===== config.mk =====
export PLATFORM = ihp-sg13g2
export DESIGN_NAME = rom_port_arbiter
export DESIGN_NICKNAME = d
export VERILOG_FILES = /design/src/rtl/rom_port_arbiter.sv
export SDC_FILE = /design/constraint.sdc
export NUM_CORES = 1
export LEC_CHECK = 0
export ABC_AREA = 1
export BUFFER_PORTS_ARGS = -buffer_cell sg13g2_buf_2
export CAP_MARGIN = 20
export CORE_MARGIN = 24
export CORE_UTILIZATION = 48
export DETAILED_ROUTE_END_ITERATION = 10
export HOLD_SLACK_MARGIN = 0.15
export PLACE_DENSITY = 0.78
export SLEW_MARGIN = 20
export SYNTH_ARGS = -nofsm -noshare
export SYNTH_HDL_FRONTEND = slang
export SYNTH_SLANG_ARGS = --single-unit

===== constraint.sdc =====
create_clock -name clk -period 1.5 [get_ports clk]
set_input_delay 0.075 -clock clk [delete_from_list [all_inputs] [get_ports clk]]
set_output_delay 0.075 -clock clk [all_outputs]
set_load 0.03 [all_outputs]

===== src/rtl/rom_port_arbiter.sv =====
// Two-port ROM read arbiter: up to two requesters served per cycle, round-robin.
// Define ROM_ARB_FIXED_PRIO_EN to use fixed lowest-index-first priority instead.
module rom_port_arbiter #(
    parameter int NREQ       = 4,
    parameter int DATA_WIDTH = 8,
    parameter int ADDR_WIDTH = 4
) (
    input  logic                         clk,
    input  logic                         reset,
    input  logic [NREQ-1:0]              req,
    input  logic [NREQ*ADDR_WIDTH-1:0]   req_addr,
    output logic [NREQ-1:0]              gnt,
    output logic [NREQ-1:0]              rsp_valid,
    output logic [NREQ*DATA_WIDTH-1:0]   rsp_data,
    output logic [ADDR_WIDTH-1:0]        rom_addr_a,
    output logic [ADDR_WIDTH-1:0]        rom_addr_b,
    output logic                         rom_en_a,
    output logic                         rom_en_b,
    input  logic [DATA_WIDTH-1:0]        rom_data_a,
    input  logic [DATA_WIDTH-1:0]        rom_data_b
);

    localparam int IW = $clog2(NREQ);

    logic [IW-1:0] base;
    logic [IW-1:0] idx_a;
    logic [IW-1:0] idx_b;
    logic          found_a;
    logic          found_b;

`ifdef ROM_ARB_FIXED_PRIO_EN
    assign base = '0;
`else
    logic [IW-1:0] ptr;

    function automatic logic [IW-1:0] wrap_inc(input logic [IW-1:0] i);
        if (int'(i) == NREQ - 1) return '0;
        return i + IW'(1);
    endfunction

    assign base = ptr;

    // Pointer moves past the last index served this cycle.
    always_ff @(posedge clk or posedge reset) begin
        if (reset) begin
            ptr <= '0;
        end else if (rom_en_b) begin
            ptr <= wrap_inc(idx_b);
        end else if (rom_en_a) begin
            ptr <= wrap_inc(idx_a);
        end
    end
`endif

    // Circular scan from base: first hit goes to port A, second to port B.
    always_comb begin
        int j;
        found_a = 1'b0;
        found_b = 1'b0;
        idx_a   = '0;
        idx_b   = '0;
        for (int k = 0; k < NREQ; k++) begin
            j = int'(base) + k;
            if (j >= NREQ) j = j - NREQ;
            if (req[j] && !found_a) begin
                found_a = 1'b1;
                idx_a   = IW'(j);
            end else if (req[j] && !found_b) begin
                found_b = 1'b1;
                idx_b   = IW'(j);
            end
        end
    end

    assign rom_en_a = found_a & ~reset;
    assign rom_en_b = found_b & ~reset;

    always_comb begin
        gnt        = '0;
        rom_addr_a = '0;
        rom_addr_b = '0;
        if (rom_en_a) begin
            gnt[idx_a] = 1'b1;
            rom_addr_a = req_addr[int'(idx_a)*ADDR_WIDTH +: ADDR_WIDTH];
        end
        if (rom_en_b) begin
            gnt[idx_b] = 1'b1;
            rom_addr_b = req_addr[int'(idx_b)*ADDR_WIDTH +: ADDR_WIDTH];
        end
    end

    // Ungranted slices keep their previous data.
    always_ff @(posedge clk or posedge reset) begin
        if (reset) begin
            rsp_valid <= '0;
            rsp_data  <= '0;
        end else begin
            rsp_valid <= gnt;
            if (rom_en_a)
                rsp_data[int'(idx_a)*DATA_WIDTH +: DATA_WIDTH] <= rom_data_a;
            if (rom_en_b)
                rsp_data[int'(idx_b)*DATA_WIDTH +: DATA_WIDTH] <= rom_data_b;
        end
    end

endmodule


==> out/metrics.csv, run 1 <==
metric,value,unit
fin area,0.007189,mm^2
Synthesis Warnings,1,
"most common cell after layout, fill and taps aside",buf_2,
worst hold stages,5,
R2R depth,19,
post-route clock period utilization,126.5,%
routed vias/inst,5.337,
HPWL after detailed placement,10220,um
ranking of synthesized cells by area,"dfrbpq_1 (39%), nor2_1 (17%), nand2_1 (16%)",
filler cell count,432,
# diodes,0,
failing checks,setup timing,
Multi-input gate area,0.002685,mm^2
Synth Register Bits,38,
worst endpoint required time,1.42,ns
Core Footprint,0.009390,mm^2
Synth cell types,21,
Synth top area share,39.16,%
max-fanout violation count,0,
crit path launch,base[0]$_DFFE_PP0P_,
Critical Path End Type,output pin,
Well Taps,0,
Post-DRT Antenna Nets,0,
GRT Util Overall,8.427,%
max-slew violation count,0,
Avg Inst Size Synth,11.80,um^2
# DRC,0,
Crit path max-delay family,simple AND/OR/NAND/NOR gates,
Worst-Skew Late Latency,0.23,ns
final WL,13770,um
crit path launch type,flop,
cell row count,25,
Setup WS post-layout,-0.3972,ns
HP Start,rom_data_b[2],
"Hold Violations, Final",0,
first-pass GRT wire length,21100,um
unrepaired setup endpoints after global routing,yes,
f_max,527.1,MHz
CTS Sinks,38,
CTS Buffer Depth,2,
TritonCTS Buffers,9,
Die ar.,0.02176,mm^2
clk slew on worst S/H paths,0.04,ns
share of cells above drive strength 1,35.75,%
starting density of the core,50.63,%
Finish-stage setup viols,52,
Die X,147.5,um
GP Congestion,0.5736,
reg2reg start,base[0]$_DFFE_PP0P_,
DP Area,0.006169,mm^2
Port Buf Inserts,87,
CP cell instances,"buf_2, nand2_2, nand2_2, nand2_2, nand2_2, nand2_2, buf_1, nand2_1, nand2_2, nand2_2, nand2_2, nand2_2, buf_4, buf_8, nand3_1, nand2_1, nor2_1, nor2b_1, buf_2",
Post-layout nets,654,
post-synthesis instance total,403,
# Max-Cap Violations,0,
"slowest stage delay, CP",0.22,ns
Pre-antenna DRT Iters,4,
Post-Syn Area,0.004754,mm^2
initial drt markers,231,
CTS tree,done,
drt wl/cell,22.18,um
most frequent cells in the layout,"buf_2 (101), nor2_1 (98), nand2_1 (82), buf_1 (81), nand3_1 (42)",
number of global-route vias before repair,3282,
Register Area,0.001865,mm^2
CP arrival,1.82,ns
sequential share of the synthesized area,39.16,%
skew final,0.004150,ns
HP Class,primary input to flop,
CP Depth,19,
initial antenna violation count,0,
DR vias,3314,
"area leader, netlist",dfrbpq_1,
most frequent CP cell,nand2_2,
Final min period,1.897,ns
largest net degree at the start of global routing,9,
Worst slew margin,91.49,%
Synthesized Nets,441,
total grt overflow,0,
Die H,147.5,um
"Area growth, synth to finish",51.22,%
status,"complete, but fails checks",
Worst path slowest cell,dfrbpq_2,
I/O pin total,88,
Slew @ Worst Pin,0.2135,ns
Root Driver,buf_4,
CP bufs+invs,5,
CP Max Fanout,8,
H-tree levels,3,
critical path type,flop to output pin,
[repair_timing]
item                                    in CTS  in global routing
hold endpoints to repair                     3                  0
resized for setup                           81                 14
hold buffers                                 1                  0
pin swaps                                   46                  8
endpoints found under the setup margin      51                 52
setup buffers                               44                  9
[sequential cells by signal (all words and copies together) (netlist names)]
register   flops
rsp_data      32
rsp_valid      4
base           2
[worst min-delay path: stages]
cell and delay, ns:
buf_2 0.05, inv_1 0.06, nor2_1 0.07, nor2_1 0.04, nand2_1 0.03
[synthesized netlist by cell type]
library cell and instances:
buf_8 3, nor2b_1 4, xor2_1 1, nor2b_2 1
o21ai_1 10, a21oi_1 4, nand3_1 42, nand2_1 103
buf_1 1, nor3_1 8, nor2_2 7, nor2_1 110
buf_2 3, a22oi_1 2, inv_2 4, inv_1 40
xnor2_1 1, dfrbpq_1 38, nand2b_1 1, nand2_2 17
buf_4 3
[worst paths after layout]
kind | to | slack (ns)
setup / recovery | rom_addr_b[1] | -0.40
hold / removal | rsp_data[26]$_DFF_PP0_ | 0.16
setup reg to reg | rsp_data[5]$_DFF_PP0_ | -0.33
hold reg to reg | rsp_data[9]$_DFF_PP0_ | 0.29
max in group asynchronous | rsp_data[29]$_DFF_PP0_ | 0.26
min in group asynchronous | base[0]$_DFFE_PP0P_ | 0.52
[kinds of logic after synthesis]
group / count (synthesis) / synth area share (%)
AOI/OAI and AO/OA: 16 / 3.128
xor gates and xnor gates: 2 / 0.6107
buffers and inverters: 54 / 8.321
DFF: 38 / 39.16
and+or+nand+nor: 293 / 48.78
[area by class of cell]
| cell class | count | share of cell area [%] |
|---|---|---|
| clock inverters | 2 | 0.1514 |
| clock buffers | 14 | 2.322 |
| flip-flops and latches | 38 | 25.95 |
| inverters | 44 | 3.635 |
| repair buffers | 212 | 30.59 |
| multi-input cells | 311 | 37.35 |
[routing by layer]
layer   track usage, %  wire (um)  vias to the layer above
Metal3           12.79       5780                      153
Metal1               -          -                     1704
Metal2           21.77       7107                     1455
Metal4          0.1897        879                        2
Metal5               0          3                        -
[metrics by stage]
step | std cells | hold WS, ns | utilization, % | TNS, ns | setup WS [ns]
floorplan | 403 | 0.2881 | - | -0.5742 | -0.03281
global placement | 560 | 0.2747 | 65.70 | -1.091 | -0.06977
detailed placement | 560 | 0.2853 | 65.70 | -5.150 | -0.1980
CTS | 612 | 0.1552 | 75.21 | -7.576 | -0.3237
global route | 621 | 0.1580 | 76.56 | -21.44 | -0.5517
finish | 621 | 0.1614 | 76.56 | -13.24 | -0.3972
Power of run 1 is not shown: default switching activity piles up to over one toggle a cycle in this logic, so the estimate is an artifact.
==> run 2: changes to the inputs <==
Settings changed: CELL_PAD_IN_SITES_DETAIL_PLACEMENT from default to 1, CELL_PAD_IN_SITES_GLOBAL_PLACEMENT from default to 2, CORE_UTILIZATION 48 to 27, PLACE_DENSITY 0.78 to default, PLACE_DENSITY_LB_ADDON from default to 0.1.
==> run 2 against run 1 <==
The flow still finishes with violations (setup timing). Sequential cell count unchanged. Cell count down 1.1%. Register-to-register slack worse by 0.04 ns. Via count down 7.0%. Highest routed layer is now Metal4.
==> out/metrics.csv, run 2 (synthesized netlist as in run 1, its figures left out) <==
metric,value,unit,change
Root Driver,buf_4,,
HP Class,primary input to flop,,
TritonCTS Buffers,9,,unchanged
Metal4 wire length,57,um,-94%
f_max,528.7,MHz,+0.31%
share of cells above drive strength 1,40.07,%,+4.3 points
I/O pin total,88,,unchanged
most frequent CP cell,nand2_2,,
Port Buf Inserts,87,,unchanged
routed vias/inst,5.021,,-5.9%
post-route clock period utilization,126.1,%,-0.40 points
CP arrival,1.82,ns,about the same
Metal2 wire length,8790,um,+24%
starting density of the core,27.92,%,-23 points
unrepaired setup endpoints after global routing,yes,,
initial drt markers,129,,-44%
status,"complete, but fails checks",,
CTS Buffer Depth,2,,unchanged
H-tree levels,3,,unchanged
failing checks,setup timing,,
max-fanout violation count,0,,unchanged
worst endpoint required time,1.42,ns,about the same
Well Taps,0,,unchanged
largest reg by FF count,rsp_data,,
Slew @ Worst Pin,0.2617,ns,+0.04827 ns
Pre-antenna DRT Iters,4,,unchanged
total grt overflow,0,,unchanged
Die ar.,0.03265,mm^2,+50%
"Hold Violations, Final",0,,unchanged
# diodes,0,,unchanged
number of global-route vias before repair,3362,,+2.4%
CTS Sinks,38,,unchanged
clk slew on worst S/H paths,0.05,ns,about the same
most frequent cells in the layout,"buf_2 (95), nor2_1 (90), nand2_1 (69), buf_1 (65), nand2_2 (51)",,
drt wl/cell,26.28,um,+19%
Post-DRT Antenna Nets,0,,unchanged
DR vias,3083,,-7.0%
GP Congestion,0.5388,,-6.1%
Finish-stage setup viols,50,,-3.8%
largest net degree at the start of global routing,9,,unchanged
Crit path max-delay family,simple AND/OR/NAND/NOR gates,,
Largest register FFs,32,,unchanged
Die H,180.7,um,+22%
CTS tree,done,,
CP Max Fanout,7,,-1
final WL,16140,um,+17%
Worst slew margin,89.56,%,-1.9 points
filler cell count,1284,,+200%
CP cell instances,"buf_2, xor2_1, nand2_1, nand2_2, nor2_2, nand3_1, buf_2, nand2_2, nand2_2, inv_2, nand2_2, buf_4, o21ai_1, nor2_1, nor2_2, buf_8",,
critical path type,flop to output pin,,
Core Footprint,0.01703,mm^2,+81%
initial antenna violation count,0,,unchanged
final hold slack,0.1523,ns,-0.009071 ns
# Max-Cap Violations,0,,unchanged
CP bufs+invs,5,,unchanged
Setup WS post-layout,-0.3913,ns,+0.005933 ns
HPWL after detailed placement,12050,um,+18%
Final min period,1.891,ns,-0.005933 ns
"slowest stage delay, CP",0.24,ns,+0.02 ns
Post-layout nets,647,,-1.1%
"Area growth, synth to finish",57.82,%,
crit path launch type,flop,,
pre-CTS setup slack,-0.1983,ns,-0.0002560 ns
post-layout util,44.06,%,-32 points
GRT Util Overall,6.371,%,-2.1 points
Critical Path End Type,output pin,,
skew final,0.008973,ns,+0.004823 ns
Worst path slowest cell,dfrbpq_2,,
first-pass GRT wire length,23450,um,+11%
max-slew violation count,0,,unchanged
# DRC,0,,unchanged
cell row count,34,,+36%
wire length on Metal3,7286,um,+26%
Worst-Skew Late Latency,0.24,ns,about the same
"most common cell after layout, fill and taps aside",buf_2,,
Die X,180.7,um,+22%
==> run 2: changes by cell type in the layout (fill, tap and decap cells not counted), sizes merged <==
cell  delta
buf      -7
==> run 2: layer usage <==
metal	part of all wire, %	vias to the layer above	GRT usage (%)
Metal1	-	1693	-
Metal5	0	-	0
Metal2	54	1378	15.11
Metal4	0.35	0	0
Metal3	45	12	10.81
==> run 2: worst register-to-register path: cells and delay by family (launching register included) <==
family	cells	stage delay, ns
buffers and inverters	8	0.67
and+or+nand+nor	11	0.74
DFF	1	0.24
xor gates and xnor gates	1	0.10
==> run 2: stage by stage <==
| stage | std cells | instance area (um^2) | setup TNS [ns] |
|---|---|---|---|
| after floorplan | 403 | 4788 | -0.5742 |
| after global placement | 554 | 6153 | -5.916 |
| after detailed placement | 554 | 6153 | -7.755 |
| after CTS | 605 | 7000 | -9.596 |
| after global routing | 614 | 7503 | -20.60 |
| final | 614 | 7503 | -13.25 |
==> run 2: area by class of cell <==
type	count	area [um^2]	area share (%)
sequential	38	1865	24.86
multi-input combinational	311	2714	36.18
inverter	44	279.4	3.724
timing repair buffer	205	2466	32.87
clock inverter	2	10.89	0.1451
clock buffer	14	166.9	2.225
==> run 2: final timing paths <==
kind | from | end | slack [ns] | depth (start not counted)
worst min-delay path | rom_data_b[1] | rsp_data[17]$_DFF_PP0_ | 0.15 | 5
min in group asynchronous | reset | base[0]$_DFFE_PP0P_ | 0.23 | 2
max in group asynchronous | reset | rsp_data[2]$_DFF_PP0_ | 0.58 | 5
worst max register to register | base[0]$_DFFE_PP0P_ | rsp_data[30]$_DFF_PP0_ | -0.37 | 20
worst max-delay path | base[0]$_DFFE_PP0P_ | rom_addr_a[2] | -0.39 | 16
worst min register to register | rsp_data[14]$_DFF_PP0_ | rsp_data[14]$_DFF_PP0_ | 0.29 | 2
==> run 2: repair_timing <==
action	4_1_cts	5_1_grt
pin swaps	22	17
setup endpoints to repair	52	52
resized for setup	74	68
setup buffers	37	13
hold buffers	1	0
endpoints found under the hold margin	1	0
Power of run 2 is left out for the same reason.
==> run 3: changes to the inputs <==
Settings changed: CELL_PAD_IN_SITES_DETAIL_PLACEMENT 1 to default, CELL_PAD_IN_SITES_GLOBAL_PLACEMENT 2 to default, CORE_UTILIZATION 27 to 34, PLACE_DENSITY_LB_ADDON 0.1 to default.
==> run 3 against run 2 <==
The run still ends with setup timing unresolved. Worst setup slack worse by 0.025 ns. Critical path depth stayed put. Register-to-register slack hardly changed. First-iteration DRC count is 32% higher. Core utilization is 12 points higher. Sequential share of layout area hardly changed. Routed wire length is 10% lower. Critical endpoint is now rom_addr_a[1].
==> out/metrics.csv, run 3 (synthesized netlist as in run 1, its figures left out) <==
metric,value,unit,change
status,"complete, but fails checks",,
failing checks,setup timing,,
f_max,521.9,MHz,-1.3%
wire length on Metal3,6481,um,-11%
share of cells above drive strength 1,42.49,%,+2.4 points
HP Class,primary input to flop,,
R2R depth,20,,unchanged
highest routed layer,Metal5,,
CTS Buffer Depth,2,,unchanged
filler cell count,772,,-40%
Metal2 wire length,7364,um,-16%
Root Driver,buf_4,,
unrepaired setup endpoints after global routing,yes,,
Port Buf Inserts,87,,unchanged
drt wl/cell,23.07,um,-12%
Die X,166.2,um,-8.0%
Reg2Reg Setup Slack,-0.38,ns,about the same
Well Taps,0,,unchanged
critical path type,flop to output pin,,
first-pass GRT wire length,21640,um,-7.7%
"most common cell after layout, fill and taps aside",buf_2,,
initial drt markers,170,,+32%
CTS Hold Bufs,0,,-1
HPWL after detailed placement,10640,um,-12%
max-fanout violation count,0,,unchanged
number of global-route vias before repair,3229,,-4.0%
Multi-input gate area,0.002789,mm^2,+2.7%
skew final,0.004838,ns,-0.004135 ns
largest net degree at the start of global routing,9,,unchanged
largest reg by FF count,rsp_data,,
worst endpoint required time,1.42,ns,about the same
post-route clock period utilization,127.7,%,+1.7 points
most frequent cells in the layout,"buf_2 (106), buf_1 (79), nor2_1 (77), nand2_2 (60), nand2_1 (60)",,
H-tree levels,3,,unchanged
"slowest stage delay, CP",0.25,ns,about the same
cell row count,30,,-12%
crit path launch type,flop,,
CP cell instances,"buf_8, xor2_1, nand2_1, nand2_2, nor2_2, buf_1, buf_2, nand3_1, nand2_2, buf_2, nand2_2, buf_8, o21ai_1, nor2_2, nor2_2, buf_8",,
Die ar.,0.02764,mm^2,-15%
routed vias/inst,5.273,,+5.0%
Register Area,0.001863,mm^2,about the same
clk slew on worst S/H paths,0.04,ns,about the same
Worst path slowest cell,dfrbpq_2,,
"Hold Violations, Final",0,,unchanged
Worst-Skew Late Latency,0.22,ns,-0.02 ns
# diodes,0,,unchanged
CP Max Fanout,8,,+1
I/O pin total,88,,unchanged
Finish-stage setup viols,52,,+4.0%
reg2reg start,base[0]$_DFFE_PP0P_,,
Setup WS post-layout,-0.4162,ns,-0.02495 ns
Die H,166.2,um,-8.0%
# DRC,0,,unchanged
Post-layout nets,659,,+1.9%
Core Footprint,0.01339,mm^2,-21%
CP arrival,1.84,ns,+0.02 ns
Final min period,1.916,ns,+0.02495 ns
crit path launch,base[0]$_DFFE_PP0P_,,
Pre-antenna DRT Iters,4,,unchanged
crit path to,rom_addr_a[1],,
max-slew violation count,0,,unchanged
total grt overflow,0,,unchanged
pre-CTS setup slack,-0.2112,ns,-0.01289 ns
Largest register FFs,32,,unchanged
initial antenna violation count,0,,unchanged
Metal4 wire length,579,um,+920%
GRT Util Overall,6.724,%,+0.35 points
CTS Sinks,38,,unchanged
Slew @ Worst Pin,0.2314,ns,-0.03037 ns
Critical Path End Type,output pin,,
GP Congestion,0.5643,,+4.7%
final WL,14440,um,-10%
starting density of the core,35.50,%,+7.6 points
Worst slew margin,90.77,%,+1.2 points
"Area growth, synth to finish",57.98,%,about the same
Post-DRT Antenna Nets,0,,unchanged
reg-to-reg endpoint,base[0]$_DFFE_PP0P_,,
# Max-Cap Violations,0,,unchanged
TritonCTS Buffers,9,,unchanged
CTS tree,done,,
DR vias,3301,,+7.1%
-- run 3: cell count changes in the layout (fill, tap and decap cells not counted), sizes merged --
cell / delta
buf: +13
dlygate4sd3: -1
-- run 3: final cells by class --
| type | count | share of cell area (%) |
|---|---|---|
| multi-input cells | 311 | 37.13 |
| repair buffers | 217 | 32.13 |
| flip-flops and latches | 38 | 24.81 |
| inverters | 44 | 3.552 |
| clock buffers | 14 | 2.223 |
| clock inverters | 2 | 0.1450 |
-- run 3: routing by layer --
layer / vias to the layer above / track usage (%)
Metal5: - / 0
Metal4: 3 / 0
Metal3: 97 / 10.90
Metal2: 1490 / 16.61
Metal1: 1711 / -
-- run 3: worst min path at each step --
stage / depth (start not counted) / end / slack (ns) / from
after floorplan: 4 / rsp_data[24]$_DFF_PP0_ / 0.29 / rom_data_b[0]
after global placement: 2 / rsp_data[11]$_DFF_PP0_ / 0.28 / rsp_data[11]$_DFF_PP0_
after detailed placement: 2 / rsp_data[9]$_DFF_PP0_ / 0.28 / rsp_data[9]$_DFF_PP0_
after CTS: 5 / rsp_data[18]$_DFF_PP0_ / 0.15 / rom_data_a[2]
after global routing: 5 / rsp_data[29]$_DFF_PP0_ / 0.16 / rom_data_b[5]
final: 5 / rsp_data[18]$_DFF_PP0_ / 0.16 / rom_data_a[2]
-- run 3: timing repair --
action	in CTS	in global routing
endpoints found under the setup margin	50	52
pin swaps	23	11
resized for setup	106	41
setup buffers	32	31
-- run 3: critical path: cells and delay by family, from the launching register on --
| kind | cells | cell delay [ns] |
|---|---|---|
| flip-flops | 1 | 0.25 |
| AND/OR/NAND/NOR | 8 | 0.61 |
| XOR/XNOR | 1 | 0.10 |
| AO/OA/AOI/OAI | 1 | 0.10 |
| buffers and inverters | 6 | 0.56 |
-- run 3: per-stage QoR --
stage / TNS (ns) / hold WS, ns / area (um^2) / utilization (%) / std cells
floorplan: -0.5742 / 0.2881 / 4788 / - / 403
global placement: -0.4885 / 0.2768 / 6118 / 45.69 / 549
detailed placement: -3.839 / 0.2826 / 6125 / 45.75 / 550
CTS: -8.548 / 0.1521 / 7129 / 53.24 / 597
global route: -22.05 / 0.1634 / 7510 / 56.08 / 626
finish: -15.53 / 0.1626 / 7510 / 56.08 / 626
Power of run 3 is left out for the same reason.
